## src/rtl/slime_contact_pkg.sv

```systemverilog
// Shared game constants for slime contact handling: hitbox sizes, timing and FSM encoding.
package slime_contact_pkg;

    localparam int unsigned DefJackW       = 32;
    localparam int unsigned DefJackH       = 48;
    localparam int unsigned DefSlimeW      = 32;
    localparam int unsigned DefSlimeH      = 24;
    localparam int unsigned DefStompMargin = 8;
    localparam int unsigned DefDyingTicks  = 16;

    localparam logic [31:0] FrameTick = 32'd6000000;

    typedef enum logic [1:0] {
        StIdle  = 2'd0,
        StAlive = 2'd1,
        StDying = 2'd2,
        StDead  = 2'd3
    } slime_state_e;

endpackage

```

## src/rtl/slime_contact_if.sv

```systemverilog
// Bundle of game-state inputs and per-slime contact outputs for slime_contact.
interface slime_contact_if;

    logic [31:0] ipcnt;
    logic [10:0] jack_x;
    logic [9:0]  jack_y;
    logic        jack_falling;
    logic [10:0] slime0_x;
    logic [10:0] slime1_x;
    logic [9:0]  slime0_y;
    logic [9:0]  slime1_y;
    logic [1:0]  slime_en;
    logic [1:0]  slim_damage;
    logic [1:0]  slime_alive;
    logic [1:0]  stomp_pulse;

    modport master (
        output ipcnt, jack_x, jack_y, jack_falling,
        output slime0_x, slime1_x, slime0_y, slime1_y, slime_en,
        input  slim_damage, slime_alive, stomp_pulse
    );

    modport slave (
        input  ipcnt, jack_x, jack_y, jack_falling,
        input  slime0_x, slime1_x, slime0_y, slime1_y, slime_en,
        output slim_damage, slime_alive, stomp_pulse
    );

endinterface

```

## src/rtl/slime_fsm.sv

```systemverilog
// Per-slime lifecycle FSM with DYING tick counter and registered contact outputs.
module slime_fsm
    import slime_contact_pkg::*;
#(
    parameter int unsigned DYING_TICKS = DefDyingTicks
) (
    input  logic clk,
    input  logic reset,
    input  logic tick,
    input  logic en,
    input  logic overlap,
    input  logic stomp,
    output logic damage,
    output logic alive,
    output logic pulse
);

    localparam int unsigned CntW =
        ($clog2(DYING_TICKS + 1) > 5) ? $clog2(DYING_TICKS + 1) : 5;
    localparam logic [CntW-1:0] LastCnt = CntW'(DYING_TICKS - 1);
    localparam logic [CntW-1:0] CntMax  = '1;

    slime_state_e    state_q, state_d;
    logic [CntW-1:0] cnt_q, cnt_d;
    logic            damage_q, damage_d;
    logic            alive_q, alive_d;
    logic            pulse_q, pulse_d;

    always_ff @(posedge clk) begin
        if (!reset) begin
            state_q  <= StIdle;
            cnt_q    <= '0;
            damage_q <= 1'b0;
            alive_q  <= 1'b0;
            pulse_q  <= 1'b0;
        end else begin
            state_q  <= state_d;
            cnt_q    <= cnt_d;
            damage_q <= damage_d;
            alive_q  <= alive_d;
            pulse_q  <= pulse_d;
        end
    end

    always_comb begin
        state_d  = state_q;
        cnt_d    = cnt_q;
        damage_d = damage_q;
        pulse_d  = 1'b0;
        if (tick) begin
            unique case (state_q)
                StIdle: begin
                    cnt_d = '0;
                    if (en) state_d = StAlive;
                end
                StAlive: begin
                    if (stomp) begin
                        state_d = StDying;
                        cnt_d   = '0;
                        pulse_d = 1'b1;
                    end else if (!en) begin
                        state_d = StIdle;
                    end
                end
                StDying: begin
                    // Entry tick is count zero; the DYING_TICKS-th tick after it leaves.
                    if (cnt_q != CntMax) cnt_d = cnt_q + 1'b1;
                    if (cnt_q >= LastCnt) state_d = StDead;
                end
                StDead: begin
                    if (!en) state_d = StIdle;
                end
                default: state_d = StIdle;
            endcase
            damage_d = (state_d == StAlive) && overlap && !stomp;
        end
        alive_d = (state_d == StAlive) || (state_d == StDying);
    end

    assign damage = damage_q;
    assign alive  = alive_q;
    assign pulse  = pulse_q;

endmodule

```

## src/rtl/slime_contact.sv

```systemverilog
// Jack-vs-slime hitbox comparators and two independent slime lifecycle FSMs.
module slime_contact
    import slime_contact_pkg::*;
#(
    parameter int unsigned JACK_W       = DefJackW,
    parameter int unsigned JACK_H       = DefJackH,
    parameter int unsigned SLIME_W      = DefSlimeW,
    parameter int unsigned SLIME_H      = DefSlimeH,
    parameter int unsigned STOMP_MARGIN = DefStompMargin,
    parameter int unsigned DYING_TICKS  = DefDyingTicks
) (
    input logic            clk,
    input logic            reset,
    slime_contact_if.slave bus
);

    localparam logic [11:0] JackW  = 12'(JACK_W);
    localparam logic [11:0] JackH  = 12'(JACK_H);
    localparam logic [11:0] SlimeW = 12'(SLIME_W);
    localparam logic [11:0] SlimeH = 12'(SLIME_H);
    localparam logic [11:0] Margin = 12'(STOMP_MARGIN);

    logic        tick;
    logic [11:0] jx, jy, jx_end, jy_end;
    logic [11:0] sx [2];
    logic [11:0] sy [2];
    logic [1:0]  damage, alive, pulse;

    assign tick = (bus.ipcnt == FrameTick);

    // 12-bit arithmetic keeps every edge sum below 4096, so nothing wraps.
    assign jx     = {1'b0, bus.jack_x};
    assign jy     = {2'b0, bus.jack_y};
    assign jx_end = jx + JackW;
    assign jy_end = jy + JackH;
    assign sx[0]  = {1'b0, bus.slime0_x};
    assign sx[1]  = {1'b0, bus.slime1_x};
    assign sy[0]  = {2'b0, bus.slime0_y};
    assign sy[1]  = {2'b0, bus.slime1_y};

    for (genvar i = 0; i < 2; i++) begin : g_slime
        logic overlap, stomp;

        assign overlap = (jx < sx[i] + SlimeW) && (sx[i] < jx_end) &&
                         (jy < sy[i] + SlimeH) && (sy[i] < jy_end);
        assign stomp   = overlap && bus.jack_falling && (jy_end <= sy[i] + Margin);

        slime_fsm #(
            .DYING_TICKS(DYING_TICKS)
        ) u_fsm (
            .clk    (clk),
            .reset  (reset),
            .tick   (tick),
            .en     (bus.slime_en[i]),
            .overlap(overlap),
            .stomp  (stomp),
            .damage (damage[i]),
            .alive  (alive[i]),
            .pulse  (pulse[i])
        );
    end

    assign bus.slim_damage = damage;
    assign bus.slime_alive = alive;
    assign bus.stomp_pulse = pulse;

endmodule

```

## src/flat_wrapper.sv

```systemverilog
// flat-port wrapper written by rule: the top's interface ports become plain ports
module slime_contact_flat import slime_contact_pkg::*;
#(
    parameter int unsigned JACK_W       = DefJackW,
    parameter int unsigned JACK_H       = DefJackH,
    parameter int unsigned SLIME_W      = DefSlimeW,
    parameter int unsigned SLIME_H      = DefSlimeH,
    parameter int unsigned STOMP_MARGIN = DefStompMargin,
    parameter int unsigned DYING_TICKS  = DefDyingTicks
)
  (clk, reset, bus_ipcnt, bus_jack_x, bus_jack_y, bus_jack_falling, bus_slime0_x, bus_slime1_x, bus_slime0_y, bus_slime1_y, bus_slime_en, bus_slim_damage, bus_slime_alive, bus_stomp_pulse);
  slime_contact_if bus_i ();
  input logic clk;
  input logic reset;
  input wire logic [$bits(bus_i.ipcnt)-1:0] bus_ipcnt;
  input wire logic [$bits(bus_i.jack_x)-1:0] bus_jack_x;
  input wire logic [$bits(bus_i.jack_y)-1:0] bus_jack_y;
  input wire logic [$bits(bus_i.jack_falling)-1:0] bus_jack_falling;
  input wire logic [$bits(bus_i.slime0_x)-1:0] bus_slime0_x;
  input wire logic [$bits(bus_i.slime1_x)-1:0] bus_slime1_x;
  input wire logic [$bits(bus_i.slime0_y)-1:0] bus_slime0_y;
  input wire logic [$bits(bus_i.slime1_y)-1:0] bus_slime1_y;
  input wire logic [$bits(bus_i.slime_en)-1:0] bus_slime_en;
  output wire logic [$bits(bus_i.slim_damage)-1:0] bus_slim_damage;
  output wire logic [$bits(bus_i.slime_alive)-1:0] bus_slime_alive;
  output wire logic [$bits(bus_i.stomp_pulse)-1:0] bus_stomp_pulse;
  assign bus_i.ipcnt = bus_ipcnt;
  assign bus_i.jack_x = bus_jack_x;
  assign bus_i.jack_y = bus_jack_y;
  assign bus_i.jack_falling = bus_jack_falling;
  assign bus_i.slime0_x = bus_slime0_x;
  assign bus_i.slime1_x = bus_slime1_x;
  assign bus_i.slime0_y = bus_slime0_y;
  assign bus_i.slime1_y = bus_slime1_y;
  assign bus_i.slime_en = bus_slime_en;
  assign bus_slim_damage = bus_i.slim_damage;
  assign bus_slime_alive = bus_i.slime_alive;
  assign bus_stomp_pulse = bus_i.stomp_pulse;
  slime_contact #(.JACK_W(JACK_W), .JACK_H(JACK_H), .SLIME_W(SLIME_W), .SLIME_H(SLIME_H), .STOMP_MARGIN(STOMP_MARGIN), .DYING_TICKS(DYING_TICKS)) u_core (.clk(clk), .reset(reset), .bus(bus_i));
endmodule
```

## config.mk

```make
export PLATFORM = ihp-sg13g2
export DESIGN_NAME = slime_contact_flat
export DESIGN_NICKNAME = d
export VERILOG_FILES = /design/src/rtl/slime_contact_pkg.sv /design/src/rtl/slime_contact_if.sv /design/src/rtl/slime_fsm.sv /design/src/rtl/slime_contact.sv /design/src/flat_wrapper.sv
export SDC_FILE = /design/constraint.sdc
export NUM_CORES = 1
export LEC_CHECK = 0
export BUFFER_PORTS_ARGS = -buffer_cell sg13g2_buf_2
export CAP_MARGIN = 10
export CORE_AREA = 25 25 170 173
export CTS_BUF_LIST = sg13g2_buf_2 sg13g2_buf_4 sg13g2_buf_8
export DETAILED_ROUTE_END_ITERATION = 8
export DIE_AREA = 0 0 195 198
export PLACE_DENSITY_LB_ADDON = 0.2
export SYNTH_ARGS = -nofsm -noshare
export SYNTH_HDL_FRONTEND = slang
export SYNTH_SLANG_ARGS = --single-unit
```

## constraint.sdc

```tcl
create_clock -name clk -period 3.3 [get_ports clk]
set_input_delay 0.66 -clock clk [delete_from_list [all_inputs] [get_ports clk]]
set_output_delay 0.66 -clock clk [all_outputs]
set_load 0.005 [all_outputs]
```

==> impl_metrics.env, run 1 <==
export IMPL_areaGrowthSynthToFinish_pct=14.5
export IMPL_final_common_cell="buf_2"
export IMPL_power_density_mw_per_mm2=97.2
export IMPL_ys_flop_type="dfrbpq_1"
export IMPL_synth_cells=677
export IMPL_drv_fanout=0
export IMPL_worstMarginPinSlew_ns=0.351
export IMPL_place_port_buffers=105
export IMPL_die_y_um=198
export IMPL_viasPerCell=6.37
export IMPL_drv_slew=0
export IMPL_internal_power_uw=568
export IMPL_cts_sinks=20
export IMPL_first_iter_violations=239
export IMPL_core_area_mm2=0.0208
export IMPL_clock_root_buffer="buf_8"
export IMPL_dp_hpwl_um=16800
export IMPL_skew_ns=0.00114
export IMPL_rsz0062_at_grt="no"
export IMPL_p_clk_share_pct=21.9
export IMPL_numCtsBuffers=5
export IMPL_wire_per_inst_um=24.9
export IMPL_timing_slew_headroom_pct=86.0
export IMPL_status="finished clean"
export IMPL_cp_arrival_ns=2.59
export IMPL_r2r_start="u_core.g_slime[0].u_fsm.state_q[1]"
export IMPL_final_core_util_pct=39.6
export IMPL_drive_gt1_share_pct=14.6
export IMPL_avgSynthCellArea_um2=10.6
export IMPL_cts_tree="done"
export IMPL_gr_usage_metal4_pct=0.709
export IMPL_holdWs_ns=0.300
export IMPL_syn_area_mm2=0.00718
export IMPL_metal2_usage_pct=16.5
export IMPL_synth_seq_area_share_pct=13.7
export IMPL_fin_tns_setup_ns=0
export IMPL_p_leak_uw=0.803
export IMPL_gp_congestion=0.648
export IMPL_post_cts_repair_setup_buffers=0
export IMPL_finalCritPeriodShare_pct=78.3
export IMPL_p_seq_share_pct=41.1
export IMPL_max_freq_ghz=0.387
export IMPL_setup_viol=0
export IMPL_metal3_usage_pct=10.2
export IMPL_slowest_stage="nand3_1"
export IMPL_synth_ff_latch_count=20
export IMPL_cpPeakStageDelay_ns=0.21
export IMPL_grt_pass1_vias=4947
export IMPL_grt_ovfl_total=0
export IMPL_clock_latency_ns=0.14
export IMPL_startpoint_type="input port"
export IMPL_fillers=1433
export IMPL_busiest_layer="Metal2"
export IMPL_r2r_slack_ns=2.23
export IMPL_layout_common_cells="buf_2, o21ai_1, a21oi_1, inv_1"
export IMPL_grt_max_degree=9
export IMPL_drtAntennaViolNets=0
export IMPL_cts_repair_resized=0
export IMPL_via_count=5003
export IMPL_peakVddDrop_v=0.00350
export IMPL_first_pass_iters=4
export IMPL_yosysUniqueCellTypes=32
export IMPL_comb_power_share_pct=37.0
export IMPL_cts_htree_levels=2
export IMPL_r2r_end="u_core.g_slime[0].u_fsm.cnt_q[1]"
export IMPL_io_pins=106
export IMPL_required_ns=3.31
export IMPL_min_path_cells=2
export IMPL_drt_total_wl_um=19500
export IMPL_end_kind="flop"
export IMPL_grt_pass1_wl_um=31200
export IMPL_ys_warn_count=1
export IMPL_core_rowCount=38
export IMPL_clk_path_buf_depth=2
export IMPL_hp_start="u_core.g_slime[0].u_fsm.damage"
export IMPL_rr_worst_depth=6
export IMPL_antenna_found_initial=0
export IMPL_fin_crit_ns=2.58
export IMPL_clk_pin_slew_ns=0.03
export IMPL_p_sw_uw=230
export IMPL_finalHoldViolations=0
export IMPL_switching_share_pct=28.8
export IMPL_taps=0
export IMPL_critical_path_class="input port to flop"
export IMPL_crit_chain="buf_2 -> buf_1 -> buf_1 -> or2_1 -> nand3_1 -> nor2_1 -> nor4_1 -> nor4_2 -> a221oi_1 -> nor4_2 -> nand3_1 -> nor3_1"
export IMPL_die_x_um=195
export IMPL_cp_max_fo=8
export IMPL_hold_end="u_core.g_slime[0].u_fsm.damage"
export IMPL_maxCapViolCount=0
export IMPL_die_area_mm2=0.0386
export IMPL_start_util_pct=34.6
export IMPL_cts_hold_buf=0
export IMPL_antenna_cells=0
export IMPL_post_route_drc_count=0
export IMPL_hp_class="flop to flop"
export IMPL_grt_usage_pct=6.66
export IMPL_final_nets=887
==> per-stage QoR <==
stage                     area, um^2  instances  total power [uW]  setup WS, ns
final                           8220        785               799         0.716
after global routing            8220        785               851         0.486
after CTS                       8220        785               801         0.728
after detailed placement        8100        780               624         0.573
after global placement          8100        780               618         0.661
after floorplan                 7320        696               530          1.12
==> metal layers <==
layer   vias to the layer above  routed length, um
Metal5                        -                  8
Metal4                        5                920
Metal3                      134               8660
Metal2                     2261               9920
Metal1                     2603                  -
==> logic make-up after synthesis <==
logic type      Yosys count  synth area share [%]
buf+inv                 107                  9.89
xor+xnor                 24                  4.85
flops                    20                  13.7
other cells               1                 0.101
simple gates            314                  40.5
mux                       6                  1.52
compound gates          205                  29.5
==> state kept, by name (all words and copies together), names as in the netlist <==
register,flops
u_core.g_slime.u_fsm.alive,2
u_core.g_slime.u_fsm.cnt_q,10
u_core.g_slime.u_fsm.damage,2
u_core.g_slime.u_fsm.pulse,2
u_core.g_slime.u_fsm.state_q,4
==> Yosys cell counts, types with 20 or more instances <==
cell type	number	share of area, %
a21oi_1	61	7.7
nand2_1	46	4.7
o21ai_1	73	9.2
a221oi_1	28	5.7
a22oi_1	26	3.9
nor2_1	46	4.7
dfrbpq_1	20	14
buf_1	52	5.3
inv_1	47	3.6
and2_1	20	2.5
nand3_1	28	3.5
nor2b_1	25	3.2
nor3_1	22	2.8
nand2b_1	44	5.6
nand4_1	20	3.0
==> area by class of cell <==
cell class / instances / area (um^2) / share of cell area, %
clock buffer: 5 / 118 / 1.44
timing repair buffer: 143 / 1230 / 15.0
tie: 20 / 145 / 1.77
inverter: 48 / 263 / 3.20
sequential: 20 / 980 / 11.9
multi-input combinational: 549 / 5480 / 66.7
==> critical path: cells and delay by family <==
kind                   cells  cell delay [ns]
and+or+nand+nor            8             1.31
buffers and inverters      3             0.43
AOI/OAI and AO/OA          1             0.18
==> worst max-delay path by stage <==
stage / end / cells past startpoint / slack, ns / startpoint
final: u_core.g_slime[0].u_fsm.pulse / 12 / 0.72 / bus_jack_y[5]
after floorplan: u_core.g_slime[1].u_fsm.cnt_q[1] / 11 / 1.12 / bus_jack_y[5]
after global routing: u_core.g_slime[0].u_fsm.pulse / 12 / 0.49 / bus_jack_y[5]
after detailed placement: u_core.g_slime[0].u_fsm.pulse / 12 / 0.57 / bus_jack_y[5]
after global placement: u_core.g_slime[1].u_fsm.cnt_q[2] / 12 / 0.66 / bus_jack_y[5]
after CTS: u_core.g_slime[1].u_fsm.cnt_q[4] / 12 / 0.73 / bus_jack_y[5]
==> power groups by stage <==
stage,sequential (uW),clock (uW),combinational (uW)
2_1_floorplan,331,0,199
3_3_place_gp,331,0,287
3_5_place_dp,331,0,293
4_1_cts,328,179,294
5_1_grt,328,190,333
6_report,328,175,295
Note: power is estimated with default switching activity, not from simulation.
==> run 2, diff against run 1 <==
clock period = 2.38 ns   (was 3.3 ns; I/O delays follow)
==> run 2 against run 1 <==
Compared with the run above: sequential power grew 39%; flip-flop and latch count unchanged; routed wire length grew 1.1%; clock power increased by 38%; power is 39% higher; via count increased by 0.28%.
==> impl_metrics.env, run 2 (synthesis gave the netlist of run 1 again) <==
export IMPL_first_iter_violations=311
export IMPL_fin_tns_setup_ns=0
export IMPL_clock_latency_ns=0.14
export IMPL_internal_power_uw=791
export IMPL_start_util_pct=34.6
export IMPL_clock_root_buffer="buf_8"
export IMPL_cp_arrival_ns=2.19
export IMPL_maxCapViolCount=0
export IMPL_post_route_drc_count=0
export IMPL_finalWorstSetupSlack_ns=0.204
export IMPL_p_seq_share_pct=41.0
export IMPL_stdcell_count=795
export IMPL_post_cts_repair_setup_buffers=0
export IMPL_pre_cts_ws_ns=0.0345
export IMPL_power_density_mw_per_mm2=134
export IMPL_skew_ns=0.00237
export IMPL_final_nets=897
export IMPL_taps=0
export IMPL_grt_max_degree=9
export IMPL_antenna_cells=0
export IMPL_grt_pass1_wl_um=30900
export IMPL_place_port_buffers=105
export IMPL_wire_per_inst_um=24.8
export IMPL_reg_largest_list="u_core.g_slime.u_fsm.cnt_q x10, u_core.g_slime.u_fsm.state_q x4"
export IMPL_gp_congestion=0.645
export IMPL_drt_total_wl_um=19700
export IMPL_peakVddDrop_v=0.00254
export IMPL_die_y_um=198
export IMPL_first_pass_iters=4
export IMPL_antenna_found_initial=0
export IMPL_areaGrowthSynthToFinish_pct=15.6
export IMPL_core_rowCount=38
export IMPL_p_sw_uw=320
export IMPL_final_core_util_pct=40.0
export IMPL_placedCellCount=790
export IMPL_drive_gt1_share_pct=15.0
export IMPL_metal3_length_um=8760
export IMPL_rsz0062_at_grt="no"
export IMPL_numCtsBuffers=5
export IMPL_wl_metal4_um=819
export IMPL_cts_htree_levels=2
export IMPL_r2r_slack_ns=1.28
export IMPL_cp_max_fo=6
export IMPL_core_area_mm2=0.0208
export IMPL_hp_class="flop to flop"
export IMPL_final_common_cell="buf_2"
export IMPL_dp_hpwl_um=17100
export IMPL_timing_slew_headroom_pct=87.2
export IMPL_finalHoldViolations=0
export IMPL_drv_fanout=0
export IMPL_worstMarginPinSlew_ns=0.321
export IMPL_wirelength_metal2_um=10200
export IMPL_clk_path_buf_depth=2
export IMPL_p_clk_share_pct=21.7
export IMPL_status="finished clean"
export IMPL_regMostFlops="u_core.g_slime.u_fsm.cnt_q"
export IMPL_grt_ovfl_total=0
export IMPL_max_freq_ghz=0.460
export IMPL_finalCritPeriodShare_pct=91.4
export IMPL_required_ns=2.39
export IMPL_grt_usage_pct=6.64
export IMPL_setup_viol=0
export IMPL_clk_pin_slew_ns=0.03
export IMPL_switching_share_pct=28.8
export IMPL_startpoint_type="input port"
export IMPL_cts_repair_resized=0
export IMPL_comb_power_share_pct=37.3
export IMPL_layout_common_cells="buf_2, o21ai_1, a21oi_1, inv_1"
export IMPL_drv_slew=0
export IMPL_fin_crit_ns=2.18
export IMPL_largest_reg_flops=10
export IMPL_die_x_um=195
export IMPL_dpl_cell_area_mm2=0.00818
export IMPL_critical_path_class="input port to flop"
export IMPL_die_area_mm2=0.0386
export IMPL_io_pins=106
export IMPL_cts_sinks=20
export IMPL_cts_tree="done"
export IMPL_drtAntennaViolNets=0
export IMPL_fin_area_mm2=0.00830
export IMPL_cts_hold_buf=0
export IMPL_via_count=5017
export IMPL_end_kind="flop"
export IMPL_p_leak_uw=0.801
export IMPL_grt_pass1_vias=4824
export IMPL_viasPerCell=6.31
==> run 2: final cells by class <==
type / count / area, um^2
clock buffer: 5 / 118
fill: 1405 / 12500
inverter: 48 / 263
multi-input combinational: 549 / 5480
sequential: 20 / 980
tie: 20 / 145
timing repair buffer: 153 / 1310
==> run 2: per-layer routing <==
metal   vias up  track usage [%]  part of all wire [%]
Metal4        6            0.549                   4.2
Metal3      145             10.5                    44
Metal1     2631                -                     -
Metal5        -                0                 0.020
Metal2     2235             16.2                    51
==> run 2: path summary, 6_finish.rpt <==
path	start	end	cells after the start
worst max register to register	u_core.g_slime[0].u_fsm.state_q[1]	u_core.g_slime[0].u_fsm.cnt_q[2]	6
worst min-delay path	u_core.g_slime[0].u_fsm.damage	u_core.g_slime[0].u_fsm.damage	2
worst min register to register	u_core.g_slime[0].u_fsm.damage	u_core.g_slime[0].u_fsm.damage	2
worst max-delay path	bus_jack_y[5]	u_core.g_slime[0].u_fsm.cnt_q[0]	11
==> run 2: power by group through the flow <==
stage	Combinational [uW]	Clock, uW	Sequential (uW)
2_1_floorplan	276	0	459
3_3_place_gp	401	0	459
5_1_grt	464	262	455
3_5_place_dp	410	0	459
4_1_cts	412	249	455
6_report	414	241	455
==> run 2: per-stage QoR <==
| step | total power (uW) | hold slack [ns] |
|---|---|---|
| 2_1_floorplan | 735 | 0.272 |
| 3_3_place_gp | 860 | 0.295 |
| 3_5_place_dp | 870 | 0.307 |
| 4_1_cts | 1120 | 0.318 |
| 5_1_grt | 1180 | 0.338 |
| 6_report | 1110 | 0.318 |
==> run 2: critical path: stages <==
cell and delay, ns:
buf_2 0.09, buf_1 0.11, xor2_1 0.15, mux2_1 0.18
a21oi_1 0.16, a221oi_1 0.12, or4_1 0.26, a221oi_1 0.26
nand2b_1 0.14, o21ai_1 0.14, o21ai_1 0.11
==> run 3, diff against run 2 <==
GPL_TIMING_DRIVEN = 0   (was unset)
==> run 3 against run 2 <==
Compared with the run above: critical path depth up 3; power is 1.0% higher; count of clock-buffer cells in the layout did not move; critical path type unchanged; critical endpoint unchanged.
==> impl_metrics.env, run 3 (synthesis gave the netlist of run 1 again) <==
export IMPL_multiInputGateArea_mm2=0.00552
export IMPL_drt_total_wl_um=20600
export IMPL_wire_per_inst_um=25.1
export IMPL_cts_htree_levels=2
export IMPL_start_util_pct=34.6
export IMPL_grt_pass1_wl_um=32300
export IMPL_post_route_drc_count=0
export IMPL_clock_root_buffer="buf_8"
export IMPL_cp_max_fo=8
export IMPL_finalCritPeriodShare_pct=92.8
export IMPL_finalHoldViolations=0
export IMPL_dpl_cell_area_mm2=0.00828
export IMPL_grt_usage_pct=6.88
export IMPL_hp_class="flop to flop"
export IMPL_regArea_um2=980
export IMPL_areaGrowthSynthToFinish_pct=18.5
export IMPL_final_common_cell="buf_2"
export IMPL_drive_gt1_share_pct=13.6
export IMPL_largest_reg_flops=10
export IMPL_via_count=5198
export IMPL_required_ns=2.38
export IMPL_pre_cts_ws_ns=-0.212
export IMPL_io_pins=106
export IMPL_max_freq_ghz=0.453
export IMPL_hp_start="u_core.g_slime[0].u_fsm.damage"
export IMPL_p_leak_uw=0.788
export IMPL_metal2_usage_pct=17.2
export IMPL_drv_slew=0
export IMPL_cp_arrival_ns=2.21
export IMPL_finalWorstSetupSlack_ns=0.171
export IMPL_status="finished clean"
export IMPL_power_density_mw_per_mm2=132
export IMPL_r2r_slack_ns=1.26
export IMPL_startpoint_type="input port"
export IMPL_grt_pass1_vias=4995
export IMPL_r2r_end="u_core.g_slime[0].u_fsm.cnt_q[3]"
export IMPL_fin_crit_ns=2.21
export IMPL_die_area_mm2=0.0386
export IMPL_antenna_cells=0
export IMPL_metal3_usage_pct=10.6
export IMPL_drtAntennaViolNets=0
export IMPL_grt_max_degree=9
export IMPL_r2r_start="u_core.g_slime[0].u_fsm.state_q[1]"
export IMPL_core_rowCount=38
export IMPL_fin_area_mm2=0.00851
export IMPL_final_nets=924
export IMPL_rr_worst_depth=6
export IMPL_holdWs_ns=0.302
export IMPL_taps=0
export IMPL_cts_sinks=20
export IMPL_die_y_um=198
export IMPL_hold_end="u_core.g_slime[0].u_fsm.damage"
export IMPL_skew_ns=0.00220
export IMPL_gp_congestion=0.651
export IMPL_maxCapViolCount=0
export IMPL_place_port_buffers=81
export IMPL_core_area_mm2=0.0208
export IMPL_end_kind="flop"
export IMPL_setup_viol=0
export IMPL_worstMarginPinSlew_ns=0.366
export IMPL_first_pass_iters=5
export IMPL_clock_latency_ns=0.14
export IMPL_stdcell_count=822
export IMPL_fillers=1412
export IMPL_antenna_found_initial=0
export IMPL_die_x_um=195
export IMPL_critical_path_class="input port to flop"
export IMPL_viasPerCell=6.32
export IMPL_dp_hpwl_um=17600
export IMPL_reg_largest_list="u_core.g_slime.u_fsm.cnt_q x10, u_core.g_slime.u_fsm.state_q x4"
export IMPL_busiest_layer="Metal2"
export IMPL_layout_common_cells="buf_2, buf_1, o21ai_1, a21oi_1, inv_1"
export IMPL_grt_ovfl_total=0
export IMPL_timing_slew_headroom_pct=85.4
export IMPL_cts_tree="done"
export IMPL_p_total_uw=1120
export IMPL_clk_pin_slew_ns=0.03
export IMPL_numCtsBuffers=5
export IMPL_regMostFlops="u_core.g_slime.u_fsm.cnt_q"
export IMPL_clk_path_buf_depth=2
export IMPL_drv_fanout=0
export IMPL_min_path_cells=2
export IMPL_peakVddDrop_v=0.00529
export IMPL_first_iter_violations=307
export IMPL_placedCellCount=808
export IMPL_gr_usage_metal4_pct=0.538
[run 3: cell types whose count changed in the layout (fill, tap and decap cells not counted), moves of 2 or more]
cell     previous run  this run
buf_1              44        85
nor3_2              0         2
nand2_2             0         2
nor2_2              1         3
nor3_1             22        20
buf_2             109        94
nor2_1             46        44
nand2_1            46        44
[run 3: worst max-delay path: stages]
cell and delay (ns):
buf_2 0.06, buf_1 0.16, and4_1 0.19, buf_1 0.16
nand3_1 0.11, and2_1 0.10, nor4_1 0.22, nor4_2 0.10
a221oi_1 0.14, buf_2 0.13, nand2b_1 0.08, o21ai_1 0.07
buf_2 0.10, o21ai_1 0.11
[run 3: final cells by class]
| cell class | count | share of cell area [%] |
|---|---|---|
| Buffer | 59 | 5.25 |
| Clock buffer | 5 | 1.39 |
| Inverter | 48 | 3.09 |
| Multi-Input combinational cell | 549 | 64.8 |
| Sequential cell | 20 | 11.5 |
| Tie cell | 20 | 1.71 |
| Timing Repair Buffer | 121 | 12.2 |
[run 3: how the worst max path moves through the flow]
stage / from / slack (ns) / cells after the start / end
CTS: bus_jack_y[4] / 0.08 / 14 / u_core.g_slime[1].u_fsm.cnt_q[1]
detailed placement: bus_jack_y[6] / -0.21 / 11 / u_core.g_slime[0].u_fsm.cnt_q[0]
finish: bus_slime0_y[4] / 0.17 / 14 / u_core.g_slime[0].u_fsm.cnt_q[0]
floorplan: bus_jack_y[5] / 0.38 / 11 / u_core.g_slime[1].u_fsm.cnt_q[1]
global route: bus_jack_y[4] / -0.001 / 13 / u_core.g_slime[1].u_fsm.cnt_q[1]
global placement: bus_jack_y[6] / 0.008 / 10 / u_core.g_slime[0].u_fsm.state_q[0]
[run 3: metal layers]
layer | routed length, um | share of wire, %
Metal4 | 1160 | 5.6
Metal2 | 10500 | 51
Metal5 | 5 | 0.024
Metal3 | 8930 | 43
[run 3: timing repair]
item,4_1_cts,5_1_grt
hold endpoints to repair,0,0
setup buffers,4,5
gates resized for setup,2,9
setup endpoints to repair,9,17
hold buffers,0,0
pin swaps,2,6
[run 3: power by group]
part,internal [uW],switching [uW],total [uW]
clock,155,88.0,243
combinational,184,240,424
sequential,455,0.00000000468,455
[run 3: stage by stage]
stage / setup TNS, ns / utilization, %
final: 0 / 41.0
after CTS: 0 / 40.7
after global routing: -0.00144 / 41.0
after detailed placement: -2.52 / 39.9
after global placement: 0 / 38.8
after floorplan: 0 / -
